`src/rtl/crc32_pkg.sv`:
```
// CRC-32 (IEEE 802.3, reflected) constants and the single-byte update function.
// Shared by crc32_byte_step and the crc32 top.
package crc32_pkg;

   localparam logic [31:0] CRC32_POLY_REFL = 32'hEDB88320;
   localparam logic [31:0] CRC32_INIT      = 32'hFFFFFFFF;
   localparam logic [31:0] CRC32_XOR_OUT   = 32'hFFFFFFFF;
   // Raw state left behind after a message plus its own FCS has been fed through.
   localparam logic [31:0] CRC32_RESIDUE   = 32'hDEBB20E3;

   // Advance the CRC state by one byte, bits consumed LSB first.
   function automatic logic [31:0] crc32_step(input logic [31:0] state,
                                              input logic [7:0]  data);
      logic [31:0] s;
      logic        fb;
      s = state;
      for (int i = 0; i < 8; i++) begin
         fb = s[0] ^ data[i];
         s  = (s >> 1) ^ (fb ? CRC32_POLY_REFL : 32'h0000_0000);
      end
      return s;
   endfunction

endpackage

```
`src/rtl/crc32_byte_step.sv`:
```
// Pure combinational one-byte CRC-32 update; thin wrapper around crc32_step.
module crc32_byte_step
   import crc32_pkg::*;
(
   input  logic [31:0] state,
   input  logic [7:0]  data,
   output logic [31:0] next_state
);

   // Eight unrolled shift/XOR iterations of the reflected LFSR.
   assign next_state = crc32_step(state, data);

endmodule

```
`src/rtl/crc32.sv`:
```
// Byte-serial CRC-32 generator (Ethernet FCS), one byte per clock.
// Holds the running state; tx_crc is the state with the output mask applied.
// Optional build macro CRC32_RESIDUE_CHECK_EN adds crc_ok, which flags that the
// bytes fed so far (message followed by its FCS, LSB byte first) check out.
module crc32
   import crc32_pkg::*;
(
   input  logic        clk,
   input  logic        reset,
   input  logic        rx_we,
   input  logic [7:0]  rx_byte,
`ifdef CRC32_RESIDUE_CHECK_EN
   output logic        crc_ok,
`endif
   output logic [31:0] tx_crc
);

   logic [31:0] state;
   logic [31:0] state_next;

   crc32_byte_step u_byte_step (
      .state      (state),
      .data       (rx_byte),
      .next_state (state_next)
   );

   // Running CRC state: reload INIT on reset, advance only on a byte strobe so
   // rx_byte contents are irrelevant while rx_we is low.
   always_ff @(posedge clk or negedge reset) begin
      if (!reset) begin
         state <= CRC32_INIT;
      end else if (rx_we) begin
         state <= state_next;
      end
   end

   // Output is a pure function of the register, no path from the inputs.
   assign tx_crc = state ^ CRC32_XOR_OUT;

`ifdef CRC32_RESIDUE_CHECK_EN
   // INIT differs from the residue, so this reads 0 while in reset.
   assign crc_ok = (state == CRC32_RESIDUE);
`endif

endmodule

```
`config.mk`:
```
export PLATFORM = ihp-sg13g2
export DESIGN_NAME = crc32
export DESIGN_NICKNAME = d
export VERILOG_FILES = /design/src/rtl/crc32_pkg.sv /design/src/rtl/crc32_byte_step.sv /design/src/rtl/crc32.sv
export SDC_FILE = /design/constraint.sdc
export NUM_CORES = 1
export LEC_CHECK = 0
export ABC_AREA = 0
export ABC_CLOCK_PERIOD_IN_PS = 1500
export CORE_ASPECT_RATIO = 0.7
export CORE_MARGIN = 18
export CORE_UTILIZATION = 34
export DETAILED_ROUTE_END_ITERATION = 10
export DONT_BUFFER_PORTS = 1
export PLACE_DENSITY = 0.54
export SLEW_MARGIN = 5
export SYNTH_ARGS = -nofsm -noshare
export SYNTH_HDL_FRONTEND = slang
export SYNTH_HIERARCHICAL = 1
export SYNTH_SLANG_ARGS = --single-unit
```
`constraint.sdc`:
```
create_clock -name clk -period 1.5 [get_ports clk]
set_input_delay 0 -clock clk [delete_from_list [all_inputs] [get_ports clk]]
set_output_delay 0 -clock clk [all_outputs]
set_load 0.1 [all_outputs]
```
[Word level (Yosys, flattened, before mapping)]
Cells that the tools add are included.
Storage, ports and cells
  register bits after elaboration: 32
  latch bits: 0
  RAM bits: 0
  memory bits (read-only): 0
  input port bits: 11
  output and inout port bits: 32
  logic and storage cells: 26
  memories: 0
Operators by class
  $add $sub $neg: 0
  $mul: 0
  divide/modulo/power cells: 0
  $lt $le $gt $ge: 0
  equality and inequality tests: 0
  shift-type cells: 0
  multiplexer cells: 8
  bitwise operators: 17
  reduce and logical (&&, ||, !) cells: 0
Operator list (number)
  $mux 32: 8
  $xor 31x32->32: 8
  $not 32->32: 1
  $xor 1x1->1: 8

[Depth between registers and ports, before layout]
Gate-level depths: netlist of the first run.
  word-level depth: 24
  depth in mapped cells: 7
  gate-level depth less buffers: 7

[Modules after synthesis]
Netlist of the first run, hierarchy kept.
By module, submodules not included
  crc32: instances 1, cells an instance 135, area an instance 2756.1 um2, sequential area each 1567.6 um2
  crc32_byte_step: instances 1, cells an instance 73, area an instance 1050.5 um2, sequential area each 0.0 um2

[Worst setup path after synthesis of the first run]
No wires, ideal clock.
  kind: reg2reg
  start point: reg state[3]
  end point: reg state[26]
  setup time: 124 ps
  arrival: 1620 ps
  slack: -244 ps
  stages on the path, launching flop included: 7
  path through: dfrbpq_1 -> inv_1 -> xnor2_1 -> xnor2_1 -> xor2_1 -> xnor2_1 -> a21oi_2
On the way
  word-level cells in the longest chain between the ends: 10
RTL lines
  start, declared: line crc32.sv:18  | logic [31:0] state;
  start signal, assigned: line crc32.sv:33  | state <= state_next;
  $xor 31x32->32 (3 in series): line crc32_pkg.sv:19  | s = (s >> 1) ^ (fb ? CRC32_POLY_REFL : 32'h0000_0000);
  $xor 1x1->1: line crc32_pkg.sv:18  | fb = s[0] ^ data[i];
  $mux 32: line crc32_pkg.sv:19
  $xor 31x32->32 (5 in series): line crc32_pkg.sv:19
  net state_next[26]: line crc32.sv:19  | logic [31:0] state_next;
The timed path passes the listed nets, and every way through them passes these cells.
A chain may end at the register's enable or synchronous reset.

[Final worst setup path of the first run]
  start point: reg state[0]
  end point: reg state[1]
On the way
  word-level cells in the longest chain between the ends: 10
RTL lines (line)
  $xor 1x1->1: crc32_pkg.sv:18
  $mux 32: crc32_pkg.sv:19
  $xor 31x32->32 (8 in series): crc32_pkg.sv:19
  net state_next[1]: crc32.sv:19
The timed path passes the listed nets, and every way through them passes these cells.

==> qor.yml, run 1 <==
run_status:
  violations: "fanout limit"
  status: "complete, but fails checks"
logic_synthesis:
  yosys_warnings: 4
  synth_mux_area_share_pct: 0
  synth_cell_types: 13
  synth_comb_area_leader: "XOR/XNOR gates"
  synth-compound-area-share_pct: 10.49
  yosys.area_share.simple_pct: 8.961
  syn_area_mm2: 0.003807
  syn_nets: 219
  syn_inst: 208
  synth-seq-cells: 32
  synth-xor-area-share_pct: 27.45
  syn_avg_cell_area_um2: 18.30
  ys_seq_area_share_pct: 41.18
finish:
  layout-drive-gt1-share_pct: 24.46
  top_register: "state"
  fin_util_pct: 39.36
  largestRegisters: "state: 32 flops"
  diodes: 0
  final_common_cell: "xnor2_1"
  largest_reg_flops: 32
  multi_input_area_mm2: 0.001785
  seqCellArea_mm2: 0.001582
  nets: 284
  layout_common_cells: "xnor2_1, buf_1, inv_1"
  areaGrowthSynthToFinish_pct: 13.06
  nFillCells: 695
  final_cells: 278
routing:
  first_pass_iters: 3
  ant_nets: 0
  vias: 1437
  wl_mm: 7.219
  drt_iter0_drc: 46
  wl_per_cell_um: 25.97
  via_per_inst: 5.169
  drc: 0
sta:
  drv_fanout: 1
  worstMarginPinSlew_ns: 0.4744
  worst_slack_ns: 0.1046
  rsz0062_at_grt: "false"
  drv_slew: 0
  min_period_ns: 1.395
  skew_ns: 0.004677
  slew-limit-headroom_pct: 81.08
  hold_violations: 0
  max_freq_mhz: 716.6
  whs_ns: 0.2072
  finalCritPeriodShare_pct: 93.03
  setup_viol: 0
die:
  num_rows: 23
  nWellTaps: 0
  io_pins: 43
  core_mm2: 0.01093
  start_util_pct: 34.82
  die-area_mm2: 0.02023
  fp.dieW_um: 162.5
  fp.dieH_um: 124.5
place:
  dpl.cell_count: 242
  hpwl_mm: 5.042
  pre_cts_slack_ns: 0.06745
  io_buffers: 0
  routabilityCongestion: 0.4831
min_path:
  min_path_cells: 2
  hp-class: "input pin to flop"
  hp-start: "rx_we"
  hold_end: "state[1]$_DFFE_PN1P_"
grt:
  first_global_vias: 1539
  grt_pass1_wl_mm: 10.58
  grt_use_total_pct: 4.911
  grt_max_degree: 65
  overflow: 0
  grt_antenna_before_repair: 0
critical_path:
  slowest_stage: "dlygate4sd3_1"
  worstPathArrival_ns: 1.52
  rr_worst_depth: 8
  crit_type: "flop to flop"
  critPathTopFamily: "buffers and inverters"
  crit_path_start: "state[0]$_DFFE_PN1P_"
  crit_path_end_kind: "flop"
  cp_data_required_time_ns: 1.62
  reg2reg_to: "state[1]$_DFFE_PN1P_"
  cp-start-kind: "flop"
  worst_path_most_repeated_cell: "xnor2_1"
  reg2reg_slack_ns: 0.10
  crit_chain: "inv_1 > xnor2_1 > buf_4 > xnor2_1 > xnor2_1 > nand2b_2 > o21ai_1 > dlygate4sd3_1"
  max_stage_delay_ns: 0.37
  r2r-start: "state[0]$_DFFE_PN1P_"
  worstPathMaxFanout: 5
  timing.critical_path.buf_inv: 3
clock_network:
  clockBufferDepth: 2
  cts-htree-levels: 3
  cts_tree: "built"
  cts_buffers: 9
  cts-root-buf: "buf_4"
  cts_sinks: 32
  clk_pin_slew_worst_paths_ns: 0.04
  clk_latency_ns: 0.23
job:
  cap_viol_max_count: 0
==> worst max path at each step <==
stage,end,slack (ns),cells after the start
6_report,state[1]$_DFFE_PN1P_,0.10,8
5_1_grt,state[1]$_DFFE_PN1P_,0.02,8
4_1_cts,state[1]$_DFFE_PN1P_,0.02,8
3_5_place_dp,state[24]$_DFFE_PN1P_,0.07,6
3_3_place_gp,state[27]$_DFFE_PN1P_,0.1,6
2_1_floorplan,state[19]$_DFFE_PN1P_,-0.002,6
==> stage by stage <==
| stage | cell area, um^2 | setup TNS [ns] |
|---|---|---|
| floorplan | 3827 | -0.004496 |
| global placement | 3850 | 0 |
| detailed placement | 3850 | 0 |
| CTS | 4130 | 0 |
| global route | 4304 | 0 |
| finish | 4304 | 0 |
==> timing repair <==
item,in CTS,in global routing
gates resized for setup,0,3
endpoints found under the hold margin,64,27
endpoints found under the setup margin,0,11
hold buffers,6,2
setup buffers,0,7
==> per-layer routing <==
metal / vias up / GRT usage [%] / share of wire (%) / wire, um
Metal2: 644 / 10.17 / 46 / 3320
Metal5: - / 0 / 0 / 0
Metal3: 0 / 9.487 / 54 / 3898
Metal1: 793 / - / - / -
Metal4: 0 / 0 / 0 / 0
==> logic make-up (layout without fill, tap and decap cells) <==
logic type,count (synthesis),in the layout
XOR/XNOR,72,72
buffers and inverters,40,110
AO/OA/AOI/OAI,32,32
flip-flops,32,32
AND/OR/NAND/NOR,32,32
==> Yosys cell counts <==
cell / n / area share [%]
xnor2_1: 63 / 24
inv_1: 33 / 4.7
dfrbpq_1: 32 / 41
a21oi_2: 20 / 7.6
nor2_2: 17 / 4.9
o21ai_1: 11 / 2.6
xor2_1: 9 / 3.4
nand2b_1: 6 / 1.4
buf_16: 5 / 6.0
nand2b_2: 5 / 1.9
nor2_1: 4 / 0.76
buf_8: 2 / 1.2
a21oi_1: 1 / 0.24
==> area by class of cell <==
class	instances	area share, %
multi-input combinational	136	41.48
sequential	32	36.76
timing repair buffer	61	13.24
inverter	33	4.300
clock buffer	16	4.216
Power of run 1 is not shown: default switching activity piles up to over one toggle a cycle in this logic, so the estimate is an artifact.
==> run 2, diff against run 1 <==
--- a/config.mk
+++ b/config.mk
@@ -9,10 +9,10 @@
 export ABC_CLOCK_PERIOD_IN_PS = 1500
 export CORE_ASPECT_RATIO = 0.7
 export CORE_MARGIN = 18
-export CORE_UTILIZATION = 34
+export CORE_UTILIZATION = 50
 export DETAILED_ROUTE_END_ITERATION = 10
 export DONT_BUFFER_PORTS = 1
-export PLACE_DENSITY = 0.54
+export PLACE_DENSITY = 0.72
 export SLEW_MARGIN = 5
 export SYNTH_ARGS = -nofsm -noshare
 export SYNTH_HDL_FRONTEND = slang
==> qor.yml, run 2 (same netlist as run 1, synthesis figures left out) <==
run_status:
  status: "complete, but fails checks"
  violations: "fanout limit"
finish:
  largestRegisters: "state: 32 flops"
  top_register: "state"
  nFillCells: 394
  diodes: 0
  layout-drive-gt1-share_pct: 24.28
  final_cells: 276
  nets: 282
  largest_reg_flops: 32
  layout_common_cells: "xnor2_1, buf_1, inv_1"
  areaGrowthSynthToFinish_pct: 12.35
  final_common_cell: "xnor2_1"
die:
  fp.dieW_um: 140.3
  nWellTaps: 0
  io_pins: 43
  core_mm2: 0.007446
  fp.dieH_um: 109
  start_util_pct: 51.12
  die-area_mm2: 0.01529
  num_rows: 19
sta:
  finalCritPeriodShare_pct: 95.35
  rsz0062_at_grt: "false"
  max_freq_mhz: 699.2
  slew-limit-headroom_pct: 81.42
  drv_fanout: 1
  setup_tns_ns: 0
  drv_slew: 0
  min_period_ns: 1.430
  worstMarginPinSlew_ns: 0.4659
  hold_violations: 0
  setup_viol: 0
  skew_ns: 0.004601
routing:
  wl_per_cell_um: 24.58
  via_per_inst: 5.243
  vias: 1447
  ant_nets: 0
  drc: 0
  first_pass_iters: 4
  wl_metal4_um: 77
  wl_metal2_mm: 3.268
  top_layer: "Metal4"
  drt_iter0_drc: 66
  wl_mm: 6.785
  wl_metal3_mm: 3.439
clock_network:
  clk_latency_ns: 0.23
  cts_sinks: 32
  cts-htree-levels: 3
  cts_buffers: 9
  clk_pin_slew_worst_paths_ns: 0.04
  cts_tree: "built"
  clockBufferDepth: 2
  cts-root-buf: "buf_4"
critical_path:
  worstPathMaxFanout: 5
  crit_path_end_kind: "flop"
  reg2reg_slack_ns: 0.07
  cp_data_required_time_ns: 1.61
  worstPathArrival_ns: 1.54
  cp-start-kind: "flop"
  r2r-start: "state[0]$_DFFE_PN1P_"
  crit_path_start: "state[0]$_DFFE_PN1P_"
  crit_type: "flop to flop"
job:
  cap_viol_max_count: 0
grt:
  grt_pass1_wl_mm: 10.33
  overflow: 0
  grt_max_degree: 65
  grt_antenna_before_repair: 0
  first_global_vias: 1578
  grt_use_total_pct: 6.229
place:
  io_buffers: 0
  routabilityCongestion: 0.4841
  hpwl_mm: 4.828
  dpl.cell_count: 241
min_path:
  hp-class: "input pin to flop"
  hp-start: "rx_byte[5]"
[run 2: routing by layer]
metal / up-vias / GRT usage [%]
Metal1: 787 / -
Metal2: 649 / 13.96
Metal3: 11 / 11.22
Metal4: 0 / 0
Metal5: - / 0
[run 2: worst paths after layout]
kind / end / cells past startpoint
worst max-delay path: state[1]$_DFFE_PN1P_ / 8
worst min-delay path: state[13]$_DFFE_PN1P_ / 4
worst max register to register: state[1]$_DFFE_PN1P_ / 8
worst min register to register: state[7]$_DFFE_PN1P_ / 2
max in group asynchronous: state[21]$_DFFE_PN1P_ / 4
min in group asynchronous: state[8]$_DFFE_PN1P_ / 2
[run 2: layout make-up]
class,count,area (um^2),area share [%]
multi-input cells,136,1785,41.75
flip-flops and latches,32,1582,37.00
repair buffers,59,542.5,12.69
inverters,33,185.1,4.328
clock buffers,16,181.4,4.243
[run 2: metrics by stage]
stage / area [um^2] / utilization, % / hold WS, ns / worst slack (ns)
2_1_floorplan: 3827 / - / 0.09701 / -0.002248
3_3_place_gp: 3843 / 51.61 / 0.1113 / 0.07745
3_5_place_dp: 3843 / 51.61 / 0.1136 / 0.06838
4_1_cts: 4122 / 55.36 / -0.1187 / 0.01389
5_1_grt: 4277 / 57.43 / 0.1979 / 0.002558
6_report: 4277 / 57.43 / 0.1924 / 0.06981
[run 2: timing repair]
action                                  4_1_cts  5_1_grt
hold endpoints to repair                     64       27
hold buffers                                  6        2
resized for setup                             0        1
setup buffers                                 0        6
endpoints found under the setup margin        0        7
[run 2: worst max-delay path, cell delays in order, from the launching register on]
cell and delay, ns:
dfrbpq_2 0.19, inv_1 0.05, xnor2_1 0.15, buf_2 0.18, xnor2_1 0.12, xnor2_1 0.11
nand2b_2 0.11, o21ai_1 0.04, dlygate4sd3_1 0.38
Power of run 2 is left out for the same reason.
==> run 3, diff against run 2 <==
--- a/config.mk
+++ b/config.mk
@@ -12,9 +12,10 @@
 export CORE_UTILIZATION = 50
 export DETAILED_ROUTE_END_ITERATION = 10
 export DONT_BUFFER_PORTS = 1
-export PLACE_DENSITY = 0.72
+export PLACE_DENSITY = 0.67
 export SLEW_MARGIN = 5
 export SYNTH_ARGS = -nofsm -noshare
 export SYNTH_HDL_FRONTEND = slang
 export SYNTH_HIERARCHICAL = 1
 export SYNTH_SLANG_ARGS = --single-unit
+export TNS_END_PERCENT = 10
==> qor.yml, run 3 (same netlist as run 1, synthesis figures left out) <==
sta:
  worstMarginPinSlew_ns: 0.4682
  skew_ns: 0.005153
  max_freq_mhz: 700.5
  slew-limit-headroom_pct: 81.33
  finalCritPeriodShare_pct: 95.17
  setup_viol: 0
  rsz0062_at_grt: "true"
  drv_fanout: 1
  hold_violations: 0
  min_period_ns: 1.428
  drv_slew: 0
place:
  hpwl_mm: 4.624
  dpl.cell_count: 241
  io_buffers: 0
  routabilityCongestion: 0.4690
job:
  cap_viol_max_count: 0
finish:
  areaGrowthSynthToFinish_pct: 12.44
  largest_reg_flops: 32
  final_cells: 274
  nFillCells: 430
  layout_common_cells: "xnor2_1, buf_1, inv_1"
  top_register: "state"
  diodes: 0
  final_common_cell: "xnor2_1"
  nets: 281
  largestRegisters: "state: 32 flops"
  layout-drive-gt1-share_pct: 24.45
routing:
  wl_metal2_mm: 3.474
  vias: 1429
  first_pass_iters: 4
  wl_per_cell_um: 23.88
  wl_metal4_um: 83
  drc: 0
  wl_mm: 6.542
  via_per_inst: 5.215
  drt_iter0_drc: 52
  ant_nets: 0
  wl_metal3_mm: 2.984
clock_network:
  cts_buffers: 9
  cts-root-buf: "buf_4"
  clockBufferDepth: 2
  cts_tree: "built"
  cts-htree-levels: 3
  clk_latency_ns: 0.23
  cts_sinks: 32
  clk_pin_slew_worst_paths_ns: 0.04
grt:
  grt_max_degree: 65
  grt_antenna_before_repair: 0
  overflow: 0
  grt_use_total_pct: 6.249
  first_global_vias: 1535
  grt_pass1_wl_mm: 10.32
run_status:
  violations: "fanout limit"
  status: "complete, but fails checks"
die:
  fp.dieH_um: 109
  start_util_pct: 51.12
  num_rows: 19
  die-area_mm2: 0.01529
  io_pins: 43
  core_mm2: 0.007446
  fp.dieW_um: 140.3
  nWellTaps: 0
min_path:
  hp-class: "input pin to flop"
critical_path:
  cp-start-kind: "flop"
  crit_path_end_kind: "flop"
  crit_type: "flop to flop"
  worstPathArrival_ns: 1.54
  worstPathMaxFanout: 3
  cp_data_required_time_ns: 1.61
==> run 3: cell types whose count changed in the layout (fill, tap and decap cells not counted) <==
cell,previous run,this run
buf_1,54,51
dlygate4sd3_1,7,8
buf_4,10,9
buf_8,0,1
==> run 3: per-stage QoR <==
step	setup slack, ns	hold slack (ns)	instance area (um^2)	util [%]	setup TNS [ns]
detailed placement	-0.007023	0.1107	3843	51.61	-0.007023
CTS	0.008454	-0.1223	4164	55.92	0
global placement	0.09973	0.1131	3843	51.61	0
global route	-0.01472	0.2128	4280	57.48	-0.02819
floorplan	-0.007270	0.09701	3827	-	-0.01419
finish	0.07247	0.2116	4280	57.48	0
==> run 3: area by class of cell <==
type | count | area, um^2 | share of cell area, %
sequential | 32 | 1582 | 36.96
inverter | 33 | 185.1 | 4.324
multi-input combinational | 136 | 1785 | 41.71
clock buffer | 15 | 174.2 | 4.070
timing repair buffer | 58 | 553.4 | 12.93
==> run 3: repair_timing <==
action / 4_1_cts / 5_1_grt
gates resized for setup: 0 / 2
endpoints found under the setup margin: 2 / 5
hold endpoints to repair: 64 / 26
setup buffers: 2 / 2
hold buffers: 7 / 2
pin swaps: 1 / 3
==> run 3: final timing paths <==
kind	startpoint	end	slack [ns]	cells past startpoint
max	state[0]$_DFFE_PN1P_	state[13]$_DFFE_PN1P_	0.07	7
min	rx_we	state[13]$_DFFE_PN1P_	0.21	2
max reg2reg	state[0]$_DFFE_PN1P_	state[13]$_DFFE_PN1P_	0.07	7
min reg2reg	state[1]$_DFFE_PN1P_	state[1]$_DFFE_PN1P_	0.31	2
max in group asynchronous	reset	state[29]$_DFFE_PN1P_	0.53	4
min in group asynchronous	reset	state[9]$_DFFE_PN1P_	0.38	2
==> run 3: worst max-delay path, cell delays in order (launching register included) <==
cell and delay (ns):
dfrbpq_2 0.19, inv_1 0.05, xnor2_1 0.18, xnor2_1 0.21, buf_1 0.12, xnor2_1 0.11
a21oi_2 0.07, dlygate4sd3_1 0.38
==> run 3: routing by layer <==
layer	track usage, %	vias to the layer above	share of wire (%)
Metal1	-	785	-
Metal2	15.50	627	53
Metal3	10.11	17	46
Metal4	0	0	1.3
Metal5	0	-	0
Power of run 3 is left out for the same reason.
